**config.mk**
```make
export PLATFORM = ihp-sg13g2
export DESIGN_NAME = scan_mult_ctrl
export DESIGN_NICKNAME = d
export VERILOG_FILES = /design/src/rtl/scan_pkg.sv /design/src/rtl/scan_seg.sv /design/src/rtl/scan_mult_ctrl.sv
export SDC_FILE = /design/constraint.sdc
export NUM_CORES = 1
export LEC_CHECK = 0
export BUFFER_PORTS_ARGS = -buffer_cell sg13g2_buf_2
export CAP_MARGIN = 30
export CORE_UTILIZATION = 45
export DETAILED_ROUTE_END_ITERATION = 7
export GPL_TIMING_DRIVEN = 1
export HOLD_SLACK_MARGIN = 0.12
export PLACE_DENSITY_LB_ADDON = 0.08
export SLEW_MARGIN = 10
export SYNTH_ARGS = -nofsm -noshare
export SYNTH_HDL_FRONTEND = slang
export SYNTH_HIERARCHICAL = 1
export SYNTH_SLANG_ARGS = --single-unit
```
**constraint.sdc**
```tcl
create_clock -name clk -period 1.9 [get_ports clk]
set_clock_uncertainty 0.05 [all_clocks]
set_input_delay 0.285 -clock clk [delete_from_list [all_inputs] [get_ports clk]]
set_output_delay 0.285 -clock clk [all_outputs]
set_load 0.05 [all_outputs]
```
**src/rtl/scan_pkg.sv**
```systemverilog
// Shared types and helpers for the scan-tested multiplier controller.
package scan_pkg;

  typedef enum logic [2:0] {
    IDLE,
    SHIFT,
    CAPT,
    FULL,
    UNLOAD
  } scan_state_e;

  localparam logic [63:0] MISR_POLY_DEF = 64'h1D;

  // Segment length: the 2*op_w chain split evenly across the parallel chains.
  function automatic int unsigned seg_len(input int unsigned op_w, input int unsigned chains);
    return (2 * op_w) / chains;
  endfunction

endpackage

```
**src/rtl/scan_seg.sv**
```systemverilog
// One S-bit scan segment: right-shifting serial path or parallel capture.
module scan_seg #(
  parameter int unsigned S = 8
) (
  input  logic         clk,
  input  logic         rst_n,
  input  logic         i_shift,
  input  logic         i_cap,
  input  logic         i_si,
  input  logic [S-1:0] i_pi,
  output logic         o_so,
  output logic [S-1:0] o_q
);

  logic [S-1:0] r_q;
  logic [S:0]   w_ext;
  logic [S-1:0] w_d;

  // Widening by one bit keeps the shift expression legal for S == 1.
  assign w_ext = {i_si, r_q};

  always_comb begin
    w_d = r_q;
    if (i_shift) begin
      w_d = w_ext[S:1];
    end else if (i_cap) begin
      w_d = i_pi;
    end
  end

  always_ff @(posedge clk or negedge rst_n) begin
    if (!rst_n) begin
      r_q <= '0;
    end else begin
      r_q <= w_d;
    end
  end

  assign o_so = r_q[0];
  assign o_q  = r_q;

endmodule

```
**src/rtl/scan_mult_ctrl.sv**
```systemverilog
// Scan-chain multiplier with load/capture/unload FSM on valid/ready streams.
// Optional MISR response compaction is enabled by defining SCAN_MISR_EN.
module scan_mult_ctrl
  import scan_pkg::*;
#(
  parameter int unsigned         OP_W      = 4,
  parameter int unsigned         CHAINS    = 1,
  parameter logic [2*OP_W-1:0]   MISR_POLY = MISR_POLY_DEF[2*OP_W-1:0]
) (
  input  logic              clk,
  input  logic              rst_n,
  input  logic              pat_valid,
  output logic              pat_ready,
  input  logic [2*OP_W-1:0] pat_data,
  output logic              res_valid,
  input  logic              res_ready,
  output logic [2*OP_W-1:0] res_data,
  output logic              busy,
  output logic [2*OP_W-1:0] sig,
  input  logic              sig_clr
);

  localparam int unsigned L  = 2 * OP_W;
  localparam int unsigned S  = seg_len(OP_W, CHAINS);
  localparam int unsigned CW = $clog2(S) + 1;

  scan_state_e   r_state;
  logic [CW-1:0] r_cnt;
  logic [L-1:0]  r_pat;
  logic [L-1:0]  r_acc;
  logic [L-1:0]  r_res;
  logic          r_res_valid;
  logic          r_busy;
  logic          r_unl;

  logic [L-1:0]      w_chain;
  logic [L-1:0]      w_a;
  logic [L-1:0]      w_b;
  logic [L-1:0]      w_prod;
  logic [L-1:0]      w_pat_nxt;
  logic [L-1:0]      w_acc_nxt;
  logic [CHAINS-1:0] w_so;
  logic [CHAINS-1:0] w_si;
  logic              w_shift;
  logic              w_cap;
  logic              w_last;
  logic              w_done;
  logic              w_free;

  assign w_shift = (r_state == SHIFT) || (r_state == UNLOAD);
  assign w_cap   = (r_state == CAPT);
  assign w_last  = w_shift && (r_cnt == CW'(S - 1));
  assign w_done  = w_last && ((r_state == UNLOAD) || r_unl);
  assign w_free  = !r_res_valid || res_ready;

  assign w_a    = {{OP_W{1'b0}}, w_chain[L-1:OP_W]};
  assign w_b    = {{OP_W{1'b0}}, w_chain[OP_W-1:0]};
  assign w_prod = w_a * w_b;

  // Pattern and unload buffers mirror the segment shift direction, so each
  // bit lands at the chain position it occupies (pattern) or came from (response).
  genvar c;
  generate
    for (c = 0; c < CHAINS; c++) begin : g_seg
      logic [S:0] w_pat_ext;
      logic [S:0] w_acc_ext;

      assign w_si[c]    = (r_state == SHIFT) ? r_pat[c*S] : 1'b0;
      assign w_pat_ext  = {1'b0, r_pat[c*S +: S]};
      assign w_acc_ext  = {w_so[c], r_acc[c*S +: S]};
      assign w_pat_nxt[c*S +: S] = w_pat_ext[S:1];
      assign w_acc_nxt[c*S +: S] = w_acc_ext[S:1];

      scan_seg #(.S(S)) u_seg (
        .clk     (clk),
        .rst_n   (rst_n),
        .i_shift (w_shift),
        .i_cap   (w_cap),
        .i_si    (w_si[c]),
        .i_pi    (w_prod[c*S +: S]),
        .o_so    (w_so[c]),
        .o_q     (w_chain[c*S +: S])
      );
    end
  endgenerate

  always_ff @(posedge clk or negedge rst_n) begin
    if (!rst_n) begin
      r_state     <= IDLE;
      r_cnt       <= '0;
      r_pat       <= '0;
      r_acc       <= '0;
      r_res       <= '0;
      r_res_valid <= 1'b0;
      r_busy      <= 1'b0;
      r_unl       <= 1'b0;
    end else begin
      if (w_shift) begin
        r_acc <= w_acc_nxt;
      end

      if (w_done) begin
        r_res       <= w_acc_nxt;
        r_res_valid <= 1'b1;
      end else if (res_ready) begin
        r_res_valid <= 1'b0;
      end

      case (r_state)
        IDLE: begin
          if (pat_valid) begin
            r_pat   <= pat_data;
            r_unl   <= 1'b0;
            r_cnt   <= '0;
            r_busy  <= 1'b1;
            r_state <= SHIFT;
          end
        end
        SHIFT: begin
          r_pat <= w_pat_nxt;
          if (w_last) begin
            r_cnt   <= '0;
            r_state <= CAPT;
          end else begin
            r_cnt <= r_cnt + CW'(1);
          end
        end
        CAPT: begin
          r_state <= FULL;
        end
        FULL: begin
          if (w_free) begin
            if (pat_valid) begin
              r_pat   <= pat_data;
              r_unl   <= 1'b1;
              r_state <= SHIFT;
            end else begin
              r_state <= UNLOAD;
            end
          end
        end
        UNLOAD: begin
          if (w_last) begin
            r_cnt   <= '0;
            r_busy  <= 1'b0;
            r_state <= IDLE;
          end else begin
            r_cnt <= r_cnt + CW'(1);
          end
        end
        default: begin
          r_state <= IDLE;
          r_busy  <= 1'b0;
        end
      endcase
    end
  end

  assign pat_ready = rst_n && ((r_state == IDLE) || ((r_state == FULL) && w_free));
  assign res_valid = r_res_valid;
  assign res_data  = r_res;
  assign busy      = r_busy;

`ifdef SCAN_MISR_EN
  logic [L-1:0] r_sig;

  always_ff @(posedge clk or negedge rst_n) begin
    if (!rst_n) begin
      r_sig <= '0;
    end else if (sig_clr) begin
      r_sig <= '0;
    end else if (w_done) begin
      r_sig <= {r_sig[L-2:0], 1'b0} ^ (r_sig[L-1] ? MISR_POLY : '0) ^ w_acc_nxt;
    end
  end

  assign sig = r_sig;
`else
  logic w_unused;

  assign w_unused = sig_clr ^ (^MISR_POLY);
  assign sig      = '0;
`endif

endmodule
```
**ihp-sg13g2_excerpts/config.mk**
```make
# Some lines of ihp-sg13g2/config.mk
# A value set with ?= is a default, which the design's own settings replace.
export DONT_USE_CELLS += \
sg13g2_lgcp_1 \
sg13g2_sighold \
sg13g2_slgcp_1 \
sg13g2_dfrbp_2
export IO_PLACER_V ?= Metal2
export IO_PLACER_H ?= Metal3
export MIN_ROUTING_LAYER    ?= Metal2
export MAX_ROUTING_LAYER    ?= Metal5
```
**ihp-sg13g2_excerpts/tech.lef**
```lef
# Some lines of ihp-sg13g2/lef/sg13g2_tech.lef
LAYER Metal1
  TYPE ROUTING ;
  DIRECTION HORIZONTAL ;
  PITCH 0.42 ;
  WIDTH 0.16 ;
END Metal1
LAYER Metal2
  TYPE ROUTING ;
  DIRECTION VERTICAL ;
  PITCH 0.48 ;
  WIDTH 0.20 ;
END Metal2
LAYER Metal3
  TYPE ROUTING ;
  DIRECTION HORIZONTAL ;
  PITCH 0.42 ;
  WIDTH 0.20 ;
END Metal3
LAYER Metal4
  TYPE ROUTING ;
  DIRECTION VERTICAL ;
  PITCH 0.48 ;
  WIDTH 0.20 ;
END Metal4
LAYER Metal5
  TYPE ROUTING ;
  DIRECTION HORIZONTAL ;
  PITCH 0.42 ;
  WIDTH 0.20 ;
END Metal5
# Some lines of ihp-sg13g2/lef/sg13g2_stdcell.lef
SITE CoreSite
  CLASS CORE ;
  SIZE 0.48 BY 3.78 ;
END CoreSite
```
**ihp-sg13g2_excerpts/setRC.tcl**
```tcl
# Some lines of ihp-sg13g2/setRC.tcl
# kohm/um and pF/um, for estimates until the routed wires are extracted.
set_layer_rc -layer Metal2 -resistance 2.53519E-03 -capacitance 1.69121E-04
set_layer_rc -layer Metal3 -resistance 1.54329E-03 -capacitance 1.82832E-04
set_layer_rc -layer Metal4 -resistance 6.31424E-04 -capacitance 1.66454E-04
set_layer_rc -layer Metal5 -resistance 6.84051E-04 -capacitance 8.57431E-05
set_wire_rc -signal -resistance 2.07259E-03 -capacitance 1.73072E-04
set_wire_rc -clock -resistance 2.48603E-03 -capacitance 1.44812E-04
```
**ihp-sg13g2_excerpts/cells.lib**
```liberty
/* Excerpt of the cell library that the flow read, with its values unchanged. It holds, for a
   selection of cell families, the type with the most instances after synthesis (run 1). It also
   covers part of the worst setup path after synthesis (run 1). Some of that path's arcs have their
   delay table, with only the index points near the path's slews and loads. Where several tables fit
   an arc's edges, the slowest sets its delay; tables that set no delay on this path are left out.
   Other cells, attributes and tables are omitted. */
/* ihp-sg13g2/lib/sg13g2_stdcell_typ_1p20V_25C.lib */
library (sg13g2_stdcell_typ_1p20V_25C) {
  delay_model : table_lookup;
  capacitive_load_unit (1,pf);
  leakage_power_unit : "1pW";
  time_unit : "1ns";
  voltage_unit : "1V";
  input_threshold_pct_fall : 50;
  input_threshold_pct_rise : 50;
  nom_temperature : 25;
  nom_voltage : 1.2;
  output_threshold_pct_fall : 50;
  output_threshold_pct_rise : 50;
  slew_lower_threshold_pct_fall : 20;
  slew_lower_threshold_pct_rise : 20;
  slew_upper_threshold_pct_fall : 80;
  slew_upper_threshold_pct_rise : 80;
  operating_conditions (sg13g2_stdcell_typ_1p20V_25C) {
    process : 1;
    temperature : 25;
    voltage : 1.2;
  }
  lu_table_template (TIMING_DELAY_7x7ds1) {
    variable_1 : input_net_transition;
    variable_2 : total_output_net_capacitance;
  }
  cell (sg13g2_a21oi_1) {
    area : 9.072;
    cell_leakage_power : 114.477;
    pin (Y) {
      direction : "output";
      function : "!((A1*A2)+B1)";
    }
    pin (A1) {
      direction : "input";
      capacitance : 0.00301392;
      rise_capacitance : 0.00298592;
      fall_capacitance : 0.00304192;
    }
    pin (A2) {
      direction : "input";
      capacitance : 0.00304949;
      rise_capacitance : 0.00309582;
      fall_capacitance : 0.00300316;
    }
    pin (B1) {
      direction : "input";
      capacitance : 0.00287829;
      rise_capacitance : 0.0029488;
      fall_capacitance : 0.00280779;
    }
  }
  cell (sg13g2_a221oi_1) {
    area : 14.5152;
    pin (Y) {
      direction : "output";
      function : "!((A1*A2)+(B1*B2)+C1)";
      timing () {
        related_pin : "A2";
        timing_sense : negative_unate;
        timing_type : combinational;
        when : "(A1 * B1 * !B2 * !C1)";
        cell_rise (TIMING_DELAY_7x7ds1) {
          index_1 ("0.0186, 0.0966");
          index_2 ("0.001, 0.0234, 0.039");
          values ( \
            "0.118621, 0.318279, 0.455509", \
            "0.148888, 0.349803, 0.48724" \
          );
        }
      }
    }
    pin (A1) {
      direction : "input";
      capacitance : 0.00296655;
      rise_capacitance : 0.00294125;
      fall_capacitance : 0.00299185;
    }
    pin (A2) {
      direction : "input";
      capacitance : 0.00300247;
      rise_capacitance : 0.00305076;
      fall_capacitance : 0.00295419;
    }
    pin (B1) {
      direction : "input";
      capacitance : 0.00292453;
      rise_capacitance : 0.00291621;
      fall_capacitance : 0.00293285;
    }
    pin (B2) {
      direction : "input";
      capacitance : 0.00302059;
      rise_capacitance : 0.00308525;
      fall_capacitance : 0.00295594;
    }
    pin (C1) {
      direction : "input";
      capacitance : 0.0028559;
      rise_capacitance : 0.00293337;
      fall_capacitance : 0.00277843;
    }
  }
  cell (sg13g2_dfrbpq_1) {
    area : 48.9888;
    cell_leakage_power : 510.516;
    pin (Q) {
      direction : "output";
      function : "IQ";
    }
    pin (CLK) {
      direction : "input";
      capacitance : 0.00276968;
      rise_capacitance : 0.00296935;
      fall_capacitance : 0.00253673;
    }
    pin (D) {
      direction : "input";
      capacitance : 0.00141962;
      rise_capacitance : 0.00140953;
      fall_capacitance : 0.00142972;
    }
    pin (RESET_B) {
      direction : "input";
      capacitance : 0.00508666;
      rise_capacitance : 0.00509659;
      fall_capacitance : 0.00507838;
    }
    ff (IQ,IQN) {
      clear : "RESET_B'";
      clocked_on : "CLK";
      next_state : "D";
    }
  }
  cell (sg13g2_mux2_1) {
    area : 18.144;
    cell_leakage_power : 246.339;
    pin (X) {
      direction : "output";
      function : "(!S*A0)+(S*A1)";
      timing () {
        related_pin : "A1";
        timing_sense : positive_unate;
        timing_type : combinational;
        cell_fall (TIMING_DELAY_7x7ds1) {
          index_1 ("0.0186, 0.0966, 0.174");
          index_2 ("0.001, 0.0234, 0.039");
          values ( \
            "0.0969935, 0.171768, 0.209285", \
            "0.128675, 0.204437, 0.242149", \
            "0.152699, 0.230586, 0.268573" \
          );
        }
      }
    }
    pin (A0) {
      direction : "input";
      capacitance : 0.00278055;
      rise_capacitance : 0.00282301;
      fall_capacitance : 0.00273808;
    }
    pin (A1) {
      direction : "input";
      capacitance : 0.00288461;
      rise_capacitance : 0.0029269;
      fall_capacitance : 0.00284232;
    }
    pin (S) {
      direction : "input";
      capacitance : 0.00505031;
      rise_capacitance : 0.00509659;
      fall_capacitance : 0.00500403;
    }
  }
  cell (sg13g2_nand2_1) {
    area : 7.2576;
    cell_leakage_power : 81.2456;
    pin (Y) {
      direction : "output";
      function : "!(A*B)";
    }
    pin (A) {
      direction : "input";
      capacitance : 0.00288593;
      rise_capacitance : 0.00292764;
      fall_capacitance : 0.00284422;
    }
    pin (B) {
      direction : "input";
      capacitance : 0.00297812;
      rise_capacitance : 0.00309603;
      fall_capacitance : 0.0028602;
    }
  }
  cell (sg13g2_nand2_2) {
    area : 10.8864;
    pin (Y) {
      direction : "output";
      function : "!(A*B)";
      timing () {
        related_pin : "A";
        timing_sense : negative_unate;
        timing_type : combinational;
        cell_fall (TIMING_DELAY_7x7ds1) {
          index_1 ("0.0186, 0.0966, 0.174");
          index_2 ("0.001, 0.0468");
          values ( \
            "0.027759, 0.128487", \
            "0.0486642, 0.169885", \
            "0.0604594, 0.205843" \
          );
        }
      }
    }
    pin (A) {
      direction : "input";
      capacitance : 0.00559162;
      rise_capacitance : 0.00568422;
      fall_capacitance : 0.00549903;
    }
    pin (B) {
      direction : "input";
      capacitance : 0.00571313;
      rise_capacitance : 0.00595231;
      fall_capacitance : 0.00547395;
    }
  }
  cell (sg13g2_nor3_2) {
    area : 16.3296;
    pin (Y) {
      direction : "output";
      function : "!(A+B+C)";
      timing () {
        related_pin : "A";
        timing_sense : negative_unate;
        timing_type : combinational;
        cell_rise (TIMING_DELAY_7x7ds1) {
          index_1 ("0.0966, 0.174, 0.3294");
          index_2 ("0.001, 0.0468");
          values ( \
            "0.0948904, 0.301871", \
            "0.109775, 0.323608", \
            "0.128533, 0.362803" \
          );
        }
      }
    }
    pin (A) {
      direction : "input";
      capacitance : 0.00575969;
      rise_capacitance : 0.00569391;
      fall_capacitance : 0.00582547;
    }
    pin (B) {
      direction : "input";
      capacitance : 0.0057518;
      rise_capacitance : 0.00575015;
      fall_capacitance : 0.00575344;
    }
    pin (C) {
      direction : "input";
      capacitance : 0.00557185;
      rise_capacitance : 0.00574315;
      fall_capacitance : 0.00540054;
    }
  }
}
```
# Cells and area after synthesis (run 1), for the excerpt's cell types
# synth_cells_by_type
cell_type	count	area_um2
dfrbpq_1	41	2008.5
a21oi_1	34	308.4
mux2_1	33	598.8
nand2_1	31	225.0
a221oi_1	4	58.1
nand2_2	2	21.8
nor3_2	1	16.3
other types (24)	165	1600.1
total	311	4837.0

# Cell delays on the worst setup path before layout (run 1)
# No wires, ideal clock.
# synth_path_start
path_kind	reg2reg
launch_clock_arrival_ns	0.0000
# synth_path_arcs
cell_type	pins	edges	input_transition_ns	output_load_pF	arc_delay_ns	out_arrival_ns
dfrbpq_1	CLK -> Q	rise -> rise	0.0000	0.0145	0.1865	0.1865
buf_8	A -> X	rise -> rise	0.0688	0.0267	0.0904	0.2768
nand2_2	A -> Y	rise -> fall	0.0290	0.0258	0.0866	0.3634
mux2_1	S -> X	fall -> fall	0.0915	0.0030	0.1425	0.5059
a221oi_1	A2 -> Y	fall -> rise	0.0367	0.0052	0.1630	0.6689
a221oi_1	C1 -> Y	rise -> fall	0.1348	0.0142	0.1063	0.7752
nor3_2	A -> Y	fall -> rise	0.1326	0.0090	0.1386	0.9138
or3_1	C -> X	rise -> rise	0.1156	0.0031	0.1045	1.0184
nand3_1	C -> Y	rise -> fall	0.0277	0.0028	0.0713	1.0897
mux2_1	A1 -> X	fall -> fall	0.0578	0.0027	0.1188	1.2085
mux2_1	A0 -> X	fall -> fall	0.0358	0.0014	0.1056	1.3140
# synth_path_end
arrival_time_ns	1.3140
required_time_ns	1.7280
slack_ns	0.4140

==> results.py, run 1 <==
metrics = {
    "outcome": {
        "status": "finished clean",
    },
    "sta": {
        "hold_viol": 0,
        "slew_viol_final": 0,
        "period_share": 0.908,
        "fmax_mhz": 579,
        "fin_tns_setup_ns": 0,
        "drv_fanout": 0,
        "period_needed_ns": 1.73,
        "maxSlewHeadroom": 0.872,
        "setup_viol": 0,
        "worst_pin_slew_ns": 0.322,
        "rsz0062_at_grt": "false",
    },
    "logic_synthesis": {
        "synth-seq-area-share": 0.415,
        "synthMuxAreaShare": 0.124,
        "synth_top_area_cell": "dfrbpq_1",
        "synth_seq_cells": 41,
        "avgSynthCellArea_sq_um": 15.6,
        "synthDominantCellAreaShare": 0.415,
        "syn_area_sq_mm": 0.00484,
        "synthSimpleGateAreaFrac": 0.221,
        "yosys-top-cells-count": "dfrbpq_1, a21oi_1, mux2_1",
        "synth_compound_area_frac": 0.139,
        "ys.flop_type": "dfrbpq_1",
        "synth_comb_area_leader": "simple AND/OR/NAND/NOR gates",
        "yosys_warnings": 4,
        "yosys.cell_count.top_type": "dfrbpq_1",
        "ys_types": 31,
        "synth_cells": 311,
        "ys_top_cells_by_area": "dfrbpq_1, mux2_1, a21oi_1",
        "synth_xor_area_frac": 0.0270,
    },
    "floorplanning": {
        "initial_core_util": 0.459,
        "die_w_um": 139,
        "std_cell_rows": 27,
        "die_h_um": 139,
        "die_area_sq_mm": 0.0192,
        "taps": 0,
        "io_pins": 32,
        "core_area_sq_mm": 0.0105,
    },
    "place": {
        "dp_cells": 349,
        "port_buffers": 22,
        "dp_hpwl_um": 6000,
        "placed_cell_area_sq_mm": 0.00504,
        "gp_congestion": 0.470,
    },
    "setup_path": {
        "cp_num_buf_inv": 0,
        "rr_worst_depth": 9,
        "endpoint": "g_seg[0].u_seg/o_q[6]",
        "worst-path-max-fanout": 8,
        "end_kind": "flop",
        "r2r_slack_ns": 0.17,
        "cp-start-kind": "flop",
        "crit_chain": "nand2_2 -> mux2_1 -> a221oi_1 -> a221oi_1 -> nor3_2 -> or3_1 -> nand3_1 -> mux2_1 -> mux2_1",
        "worst-path-stages": 9,
        "crit_required_ns": 1.96,
        "cp.arrival_ns": 1.79,
        "cp_slowest_cell": "dfrbpq_1",
        "crit_family": "simple AND/OR/NAND/NOR gates",
        "path_common_cell": "mux2_1",
        "r2r-start": "g_seg[0].u_seg/o_q[5]",
        "rr_endpoint": "g_seg[0].u_seg/o_q[6]",
        "startpoint": "g_seg[0].u_seg/o_q[5]",
        "max_stage_delay_ns": 0.29,
        "path_class": "reg -> reg",
    },
    "final_layout": {
        "nFillCells": 649,
        "final_cell_area_sq_mm": 0.00521,
        "num_antenna_cells": 0,
        "final_cells": 365,
        "drive_above_1_share": 0.104,
        "regArea_sq_mm": 0.00201,
        "area.growth.synth_to_final_pct": 7.65,
        "multi_input_area_sq_mm": 0.00247,
        "final_nets": 373,
        "fin_util": 0.494,
    },
    "cts": {
        "cts_resized": 0,
        "clockBufferDepth": 2,
        "cts_tree": "built",
        "ctsHoldBuffers": 0,
        "clock-root-buffer": "buf_4",
        "htree_levels": 3,
        "cts_buffers": 9,
        "insertion_delay_ns": 0.23,
        "cts_setup_buffers": 0,
        "clock_sinks": 41,
        "clk_pin_slew_worst_paths_ns": 0.04,
    },
    "power": {
        "p_leak_nw": 351,
        "power_mw": 4.01,
        "power_frac_seq": 0.475,
        "power_per_cell_area_mw_per_mm2": 770,
        "p_int_mw": 2.68,
        "swShare": 0.332,
        "comb_power_share": 0.431,
        "p_switching_mw": 1.33,
        "p_clk_frac": 0.094,
        "ir_worst_vdd_mv": 4.66,
    },
    "drt": {
        "antenna_left": 0,
        "drc_errors": 0,
        "routedWlPerCell_um": 21.4,
        "wl_um": 7800,
        "vias_per_cell": 6.01,
        "vias": 2193,
        "drtIter0Drc": 97,
        "drt_pass1_iterations": 4,
    },
    "hold_path": {
        "min_path_type": "reg -> reg",
        "hold_depth": 2,
    },
    "global_routing": {
        "first_global_vias": 2313,
        "antenna_found_initial": 0,
        "grt_max_degree": 9,
        "grt_pass1_wl_um": 13300,
        "grt_overflow_total": 0,
        "grtUsageTotal": 0.0593,
    },
    "run": {
        "cap_violations": 0,
    },
}
-- through the flow --
| stage | setup WS, ns | hold WS [ns] |
|---|---|---|
| after floorplan | 0.414 | 0.202 |
| after CTS | 0.181 | 0.237 |
| after detailed placement | 0.198 | 0.224 |
| after global placement | 0.220 | 0.221 |
| final | 0.174 | 0.229 |
| after global routing | 0.0170 | 0.236 |
-- power groups by stage --
stage | clock network [mW] | registers [mW] | logic (mW)
CTS | 0.397 | 1.91 | 1.74
floorplan | 0 | 1.99 | 1.34
finish | 0.379 | 1.91 | 1.73
detailed placement | 0 | 1.93 | 1.72
global route | 0.431 | 1.95 | 1.93
global placement | 0 | 1.92 | 1.71
-- metal layers --
layer	wire (um)	share of wire	up-vias	track usage
Metal3	3540	0.45	18	0.0942
Metal5	0	0	-	0
Metal2	4200	0.54	981	0.150
Metal1	-	-	1194	-
Metal4	66	0.0085	0	0
-- state kept, by name, indices dropped and copies added (netlist names) --
register	cells
busy	1
g_seg.u_seg/o_q	8
r_acc	7
r_cnt	4
r_pat	8
r_state	3
r_unl	1
res_data	8
res_valid	1
-- worst min-delay path by stage --
stage,from,to,slack [ns]
2_1_floorplan,r_cnt[3],r_cnt[3],0.20
3_3_place_gp,r_cnt[3],r_cnt[3],0.22
3_5_place_dp,r_cnt[3],r_cnt[3],0.22
4_1_cts,r_cnt[3],r_cnt[3],0.24
5_1_grt,rst_n,r_pat[5],0.24
6_report,r_cnt[3],r_cnt[3],0.23
-- cell families after synthesis --
group	count (synthesis)
multiplexers	33
AND/OR/NAND/NOR	124
AO/OA/AOI/OAI	69
XOR/XNOR	9
flip-flops	41
other	1
buffers and inverters	34
-- cell type report --
class / instances / area share
multi-input cells: 235 / 0.474
tie cells: 8 / 0.0111
flip-flops and latches: 41 / 0.386
repair buffers: 58 / 0.0895
clock inverters: 7 / 0.00732
clock buffers: 9 / 0.0251
inverters: 7 / 0.00732
-- cell usage in the layout (no fill, tap or decap), types with 2 or more instances in the layout --
master | netlist | final
dfrbpq_1 | 41 | 41
a21oi_1 | 34 | 34
mux2_1 | 33 | 33
buf_1 | 16 | 33
nand2_1 | 31 | 31
nor2_1 | 29 | 29
buf_2 | 5 | 25
o21ai_1 | 22 | 22
inv_1 | 7 | 14
nor2b_1 | 13 | 13
nand3_1 | 9 | 9
buf_4 | 1 | 9
nor3_1 | 8 | 8
tielo | 1 | 8
and2_1 | 7 | 7
nand2b_1 | 7 | 7
nand3b_1 | 6 | 6
xnor2_1 | 6 | 6
a22oi_1 | 5 | 5
a21o_1 | 4 | 4
nand4_1 | 4 | 4
or2_1 | 4 | 4
a221oi_1 | 4 | 4
xor2_1 | 3 | 3
nand2_2 | 2 | 2
-- worst reg2reg max path, stage delays in order, from the launching register on --
cell	delay, ns
dfrbpq_1	0.29
nand2_2	0.16
mux2_1	0.16
a221oi_1	0.20
a221oi_1	0.15
nor3_2	0.16
or3_1	0.11
nand3_1	0.09
mux2_1	0.13
mux2_1	0.11
No activity file was read; power rests on OpenSTA's default activity.
==> run 2: changes to the inputs <==
Settings changed: ABC_AREA set to 1, CTS_CLUSTER_SIZE set to 5.
==> run 2 against run 1 <==
  * Sequential share of layout area up 4.0 points
  * Design area down 9.5%
  * Core utilization grew 1.5 points
  * Maximum frequency increased by 7.6%
  * Critical path depth is 7 higher
  * Die area shrank 7.5%
  * Register-to-register slack better by 0.12 ns
  * Sequential power is 11% lower
  * Combinational power fell by 45%
  * Synthesized cell count up 0.96%
  * Clock power grew 2%
  * Critical endpoint unchanged
  * Largest cell class is now flip-flops and latches
  * Largest power group unchanged
==> results.py, run 2 <==
metrics = {
    "outcome": {
        "status": "finished clean",
    },
    "floorplanning": {
        "core_area_sq_mm": 0.00925,
        "die_h_um": 133,
        "std_cell_rows": 25,
        "die_area_sq_mm": 0.0178,
        "die_w_um": 133,
        "initial_core_util": 0.471,
        "io_pins": 32,
        "taps": 0,
    },
    "sta": {
        "drv_fanout": 0,
        "slew_viol_final": 0,
        "period_needed_ns": 1.60,
        "rsz0062_at_grt": "false",
        "maxSlewHeadroom": 0.903,
        "setup_viol": 0,
        "fmax_mhz": 623,
        "worst_pin_slew_ns": 0.243,
        "fin_tns_setup_ns": 0,
        "period_share": 0.844,
        "hold_viol": 0,
    },
    "power": {
        "p_leak_nw": 291,
        "p_switching_mw": 0.963,
        "power_per_cell_area_mw_per_mm2": 643,
        "ir_worst_vdd_mv": 3.85,
        "swShare": 0.318,
        "power_frac_seq": 0.560,
        "p_clk_frac": 0.127,
        "p_int_mw": 2.07,
        "comb_power_share": 0.313,
    },
    "global_routing": {
        "grt_util_metal4": 0,
        "grt_util_metal3": 0.0944,
        "grtUsageTotal": 0.0537,
        "grt_max_degree": 9,
        "top_usage_layer": "Metal2",
        "antenna_found_initial": 0,
        "grt_use_metal2": 0.123,
        "grt_overflow_total": 0,
        "first_global_vias": 2008,
        "grt_pass1_wl_um": 11000,
    },
    "cts": {
        "cts_buffers": 9,
        "clock-root-buffer": "buf_4",
        "cts_tree": "built",
        "clk_pin_slew_worst_paths_ns": 0.05,
        "clock_sinks": 41,
        "htree_levels": 3,
        "insertion_delay_ns": 0.22,
        "clockBufferDepth": 2,
        "ctsHoldBuffers": 0,
        "cts_resized": 0,
        "cts_setup_buffers": 0,
    },
    "final_layout": {
        "final_nets": 367,
        "layout_common_cells": "nand2_1, inv_1, dfrbpq_1, nand3_1, o21ai_1",
        "final_common_cell": "nand2_1",
        "final_cells": 359,
        "drive_above_1_share": 0.134,
        "area.growth.synth_to_final_pct": 8.20,
        "num_antenna_cells": 0,
    },
    "logic_synthesis": {
        "yosys.cell_count.top_type": "nand2_1",
        "yosys_warnings": 4,
        "synth_cells": 314,
        "syn_area_sq_mm": 0.00436,
        "yosys-top-cells-count": "nand2_1, dfrbpq_1, inv_1",
        "avgSynthCellArea_sq_um": 13.9,
        "synth_top_area_cell": "dfrbpq_1",
        "synth_seq_cells": 41,
        "ys_types": 30,
        "ys.flop_type": "dfrbpq_1",
        "synth-seq-area-share": 0.461,
        "synthDominantCellAreaShare": 0.461,
        "ys_top_cells_by_area": "dfrbpq_1, nand2_1, nand3_1",
    },
    "drt": {
        "routedWlPerCell_um": 18.5,
        "wl_um": 6650,
        "antenna_left": 0,
        "drt_pass1_iterations": 4,
        "vias_per_cell": 5.43,
        "drc_errors": 0,
        "drtIter0Drc": 99,
        "vias": 1950,
    },
    "setup_path": {
        "rr_worst_depth": 16,
        "crit_required_ns": 1.96,
        "r2r_slack_ns": 0.30,
        "rr_endpoint": "g_seg[0].u_seg/o_q[6]",
        "r2r-start": "g_seg[0].u_seg/o_q[2]",
        "path_class": "reg -> reg",
        "cp-start-kind": "flop",
        "cp.arrival_ns": 1.66,
        "end_kind": "flop",
        "worst-path-max-fanout": 6,
    },
    "hold_path": {
        "holdCritStartpoint": "res_ready",
        "hold_depth": 2,
        "min_path_type": "in -> reg",
        "min_to": "res_valid",
    },
    "place": {
        "port_buffers": 22,
        "dp_cells": 343,
        "gp_congestion": 0.484,
        "dp_hpwl_um": 5240,
    },
    "run": {
        "cap_violations": 0,
    },
}
-- run 2: cell count changes after synthesis, moves of 5 or more --
cell      previous run  this run
and2_1               7         2
o21ai_1             22        31
nor2b_1             13         4
nand3_1              9        33
nand2_1             31        61
buf_1               16        11
inv_1                7        39
nor3_1               8         2
nand2b_1             7         2
a21oi_1             34        19
mux2_1              33         1
-- run 2: worst max-delay path by stage --
stage,startpoint,endpoint,depth (start not counted)
after CTS,g_seg[0].u_seg/o_q[2],g_seg[0].u_seg/o_q[5],13
after global placement,g_seg[0].u_seg/o_q[2],g_seg[0].u_seg/o_q[6],15
after detailed placement,g_seg[0].u_seg/o_q[2],g_seg[0].u_seg/o_q[6],15
final,g_seg[0].u_seg/o_q[2],g_seg[0].u_seg/o_q[6],16
after floorplan,g_seg[0].u_seg/o_q[3],g_seg[0].u_seg/o_q[6],15
after global routing,g_seg[0].u_seg/o_q[2],g_seg[0].u_seg/o_q[6],14
-- run 2: cell type report --
cell class,instances,area [sq um]
clock buffers,9,131
flip-flops and latches,41,2010
tie cells,8,58.1
multi-input cells,213,1920
inverters,42,234
repair buffers,39,323
clock inverters,7,38.1
fillers,597,4540
-- run 2: critical path, stage by stage (launching register included) --
cell and delay (ns):
dfrbpq_1 0.27, nand2_2 0.09, inv_1 0.05, nand2_2 0.07, nand3_1 0.07, and2_1 0.12, xor2_1 0.13, nand2b_1 0.10
inv_2 0.04, nor2_2 0.06, nor2b_1 0.12, nor2b_2 0.05, nor2b_2 0.05, nor3_2 0.04, nor2b_2 0.05, nand3_1 0.08
nand3_1 0.05
-- run 2: kinds of logic after synthesis --
group	after synthesis	share of synthesized area
flops	41	0.461
compound gates	52	0.110
mux	1	0.00416
simple gates	147	0.284
other cells	1	0.00167
xor+xnor	13	0.0433
buf+inv	59	0.0962
-- run 2: power groups by stage --
stage | Clock, mW | Sequential (mW) | Combinational, mW
floorplan | 0 | 1.73 | 0.771
global placement | 0 | 1.71 | 0.940
detailed placement | 0 | 1.72 | 0.956
CTS | 0.395 | 1.70 | 0.957
global route | 0.431 | 1.73 | 1.08
finish | 0.386 | 1.70 | 0.949
-- run 2: through the flow --
stage | total power [mW] | utilization | setup slack, ns | instance area [sq um] | hold WS [ns]
after CTS | 3.05 | 0.509 | 0.284 | 4710 | 0.160
final | 3.03 | 0.509 | 0.296 | 4710 | 0.168
after detailed placement | 2.67 | 0.491 | 0.310 | 4550 | 0.227
after floorplan | 2.50 | - | 0.470 | 4410 | 0.204
after global routing | 3.24 | 0.509 | 0.0720 | 4710 | 0.162
after global placement | 2.65 | 0.491 | 0.311 | 4550 | 0.220
-- run 2: layer usage --
metal | wire (um) | share of wire
Metal4 | 56 | 0.0084
Metal5 | 0 | 0
Metal2 | 3410 | 0.51
Metal3 | 3180 | 0.48
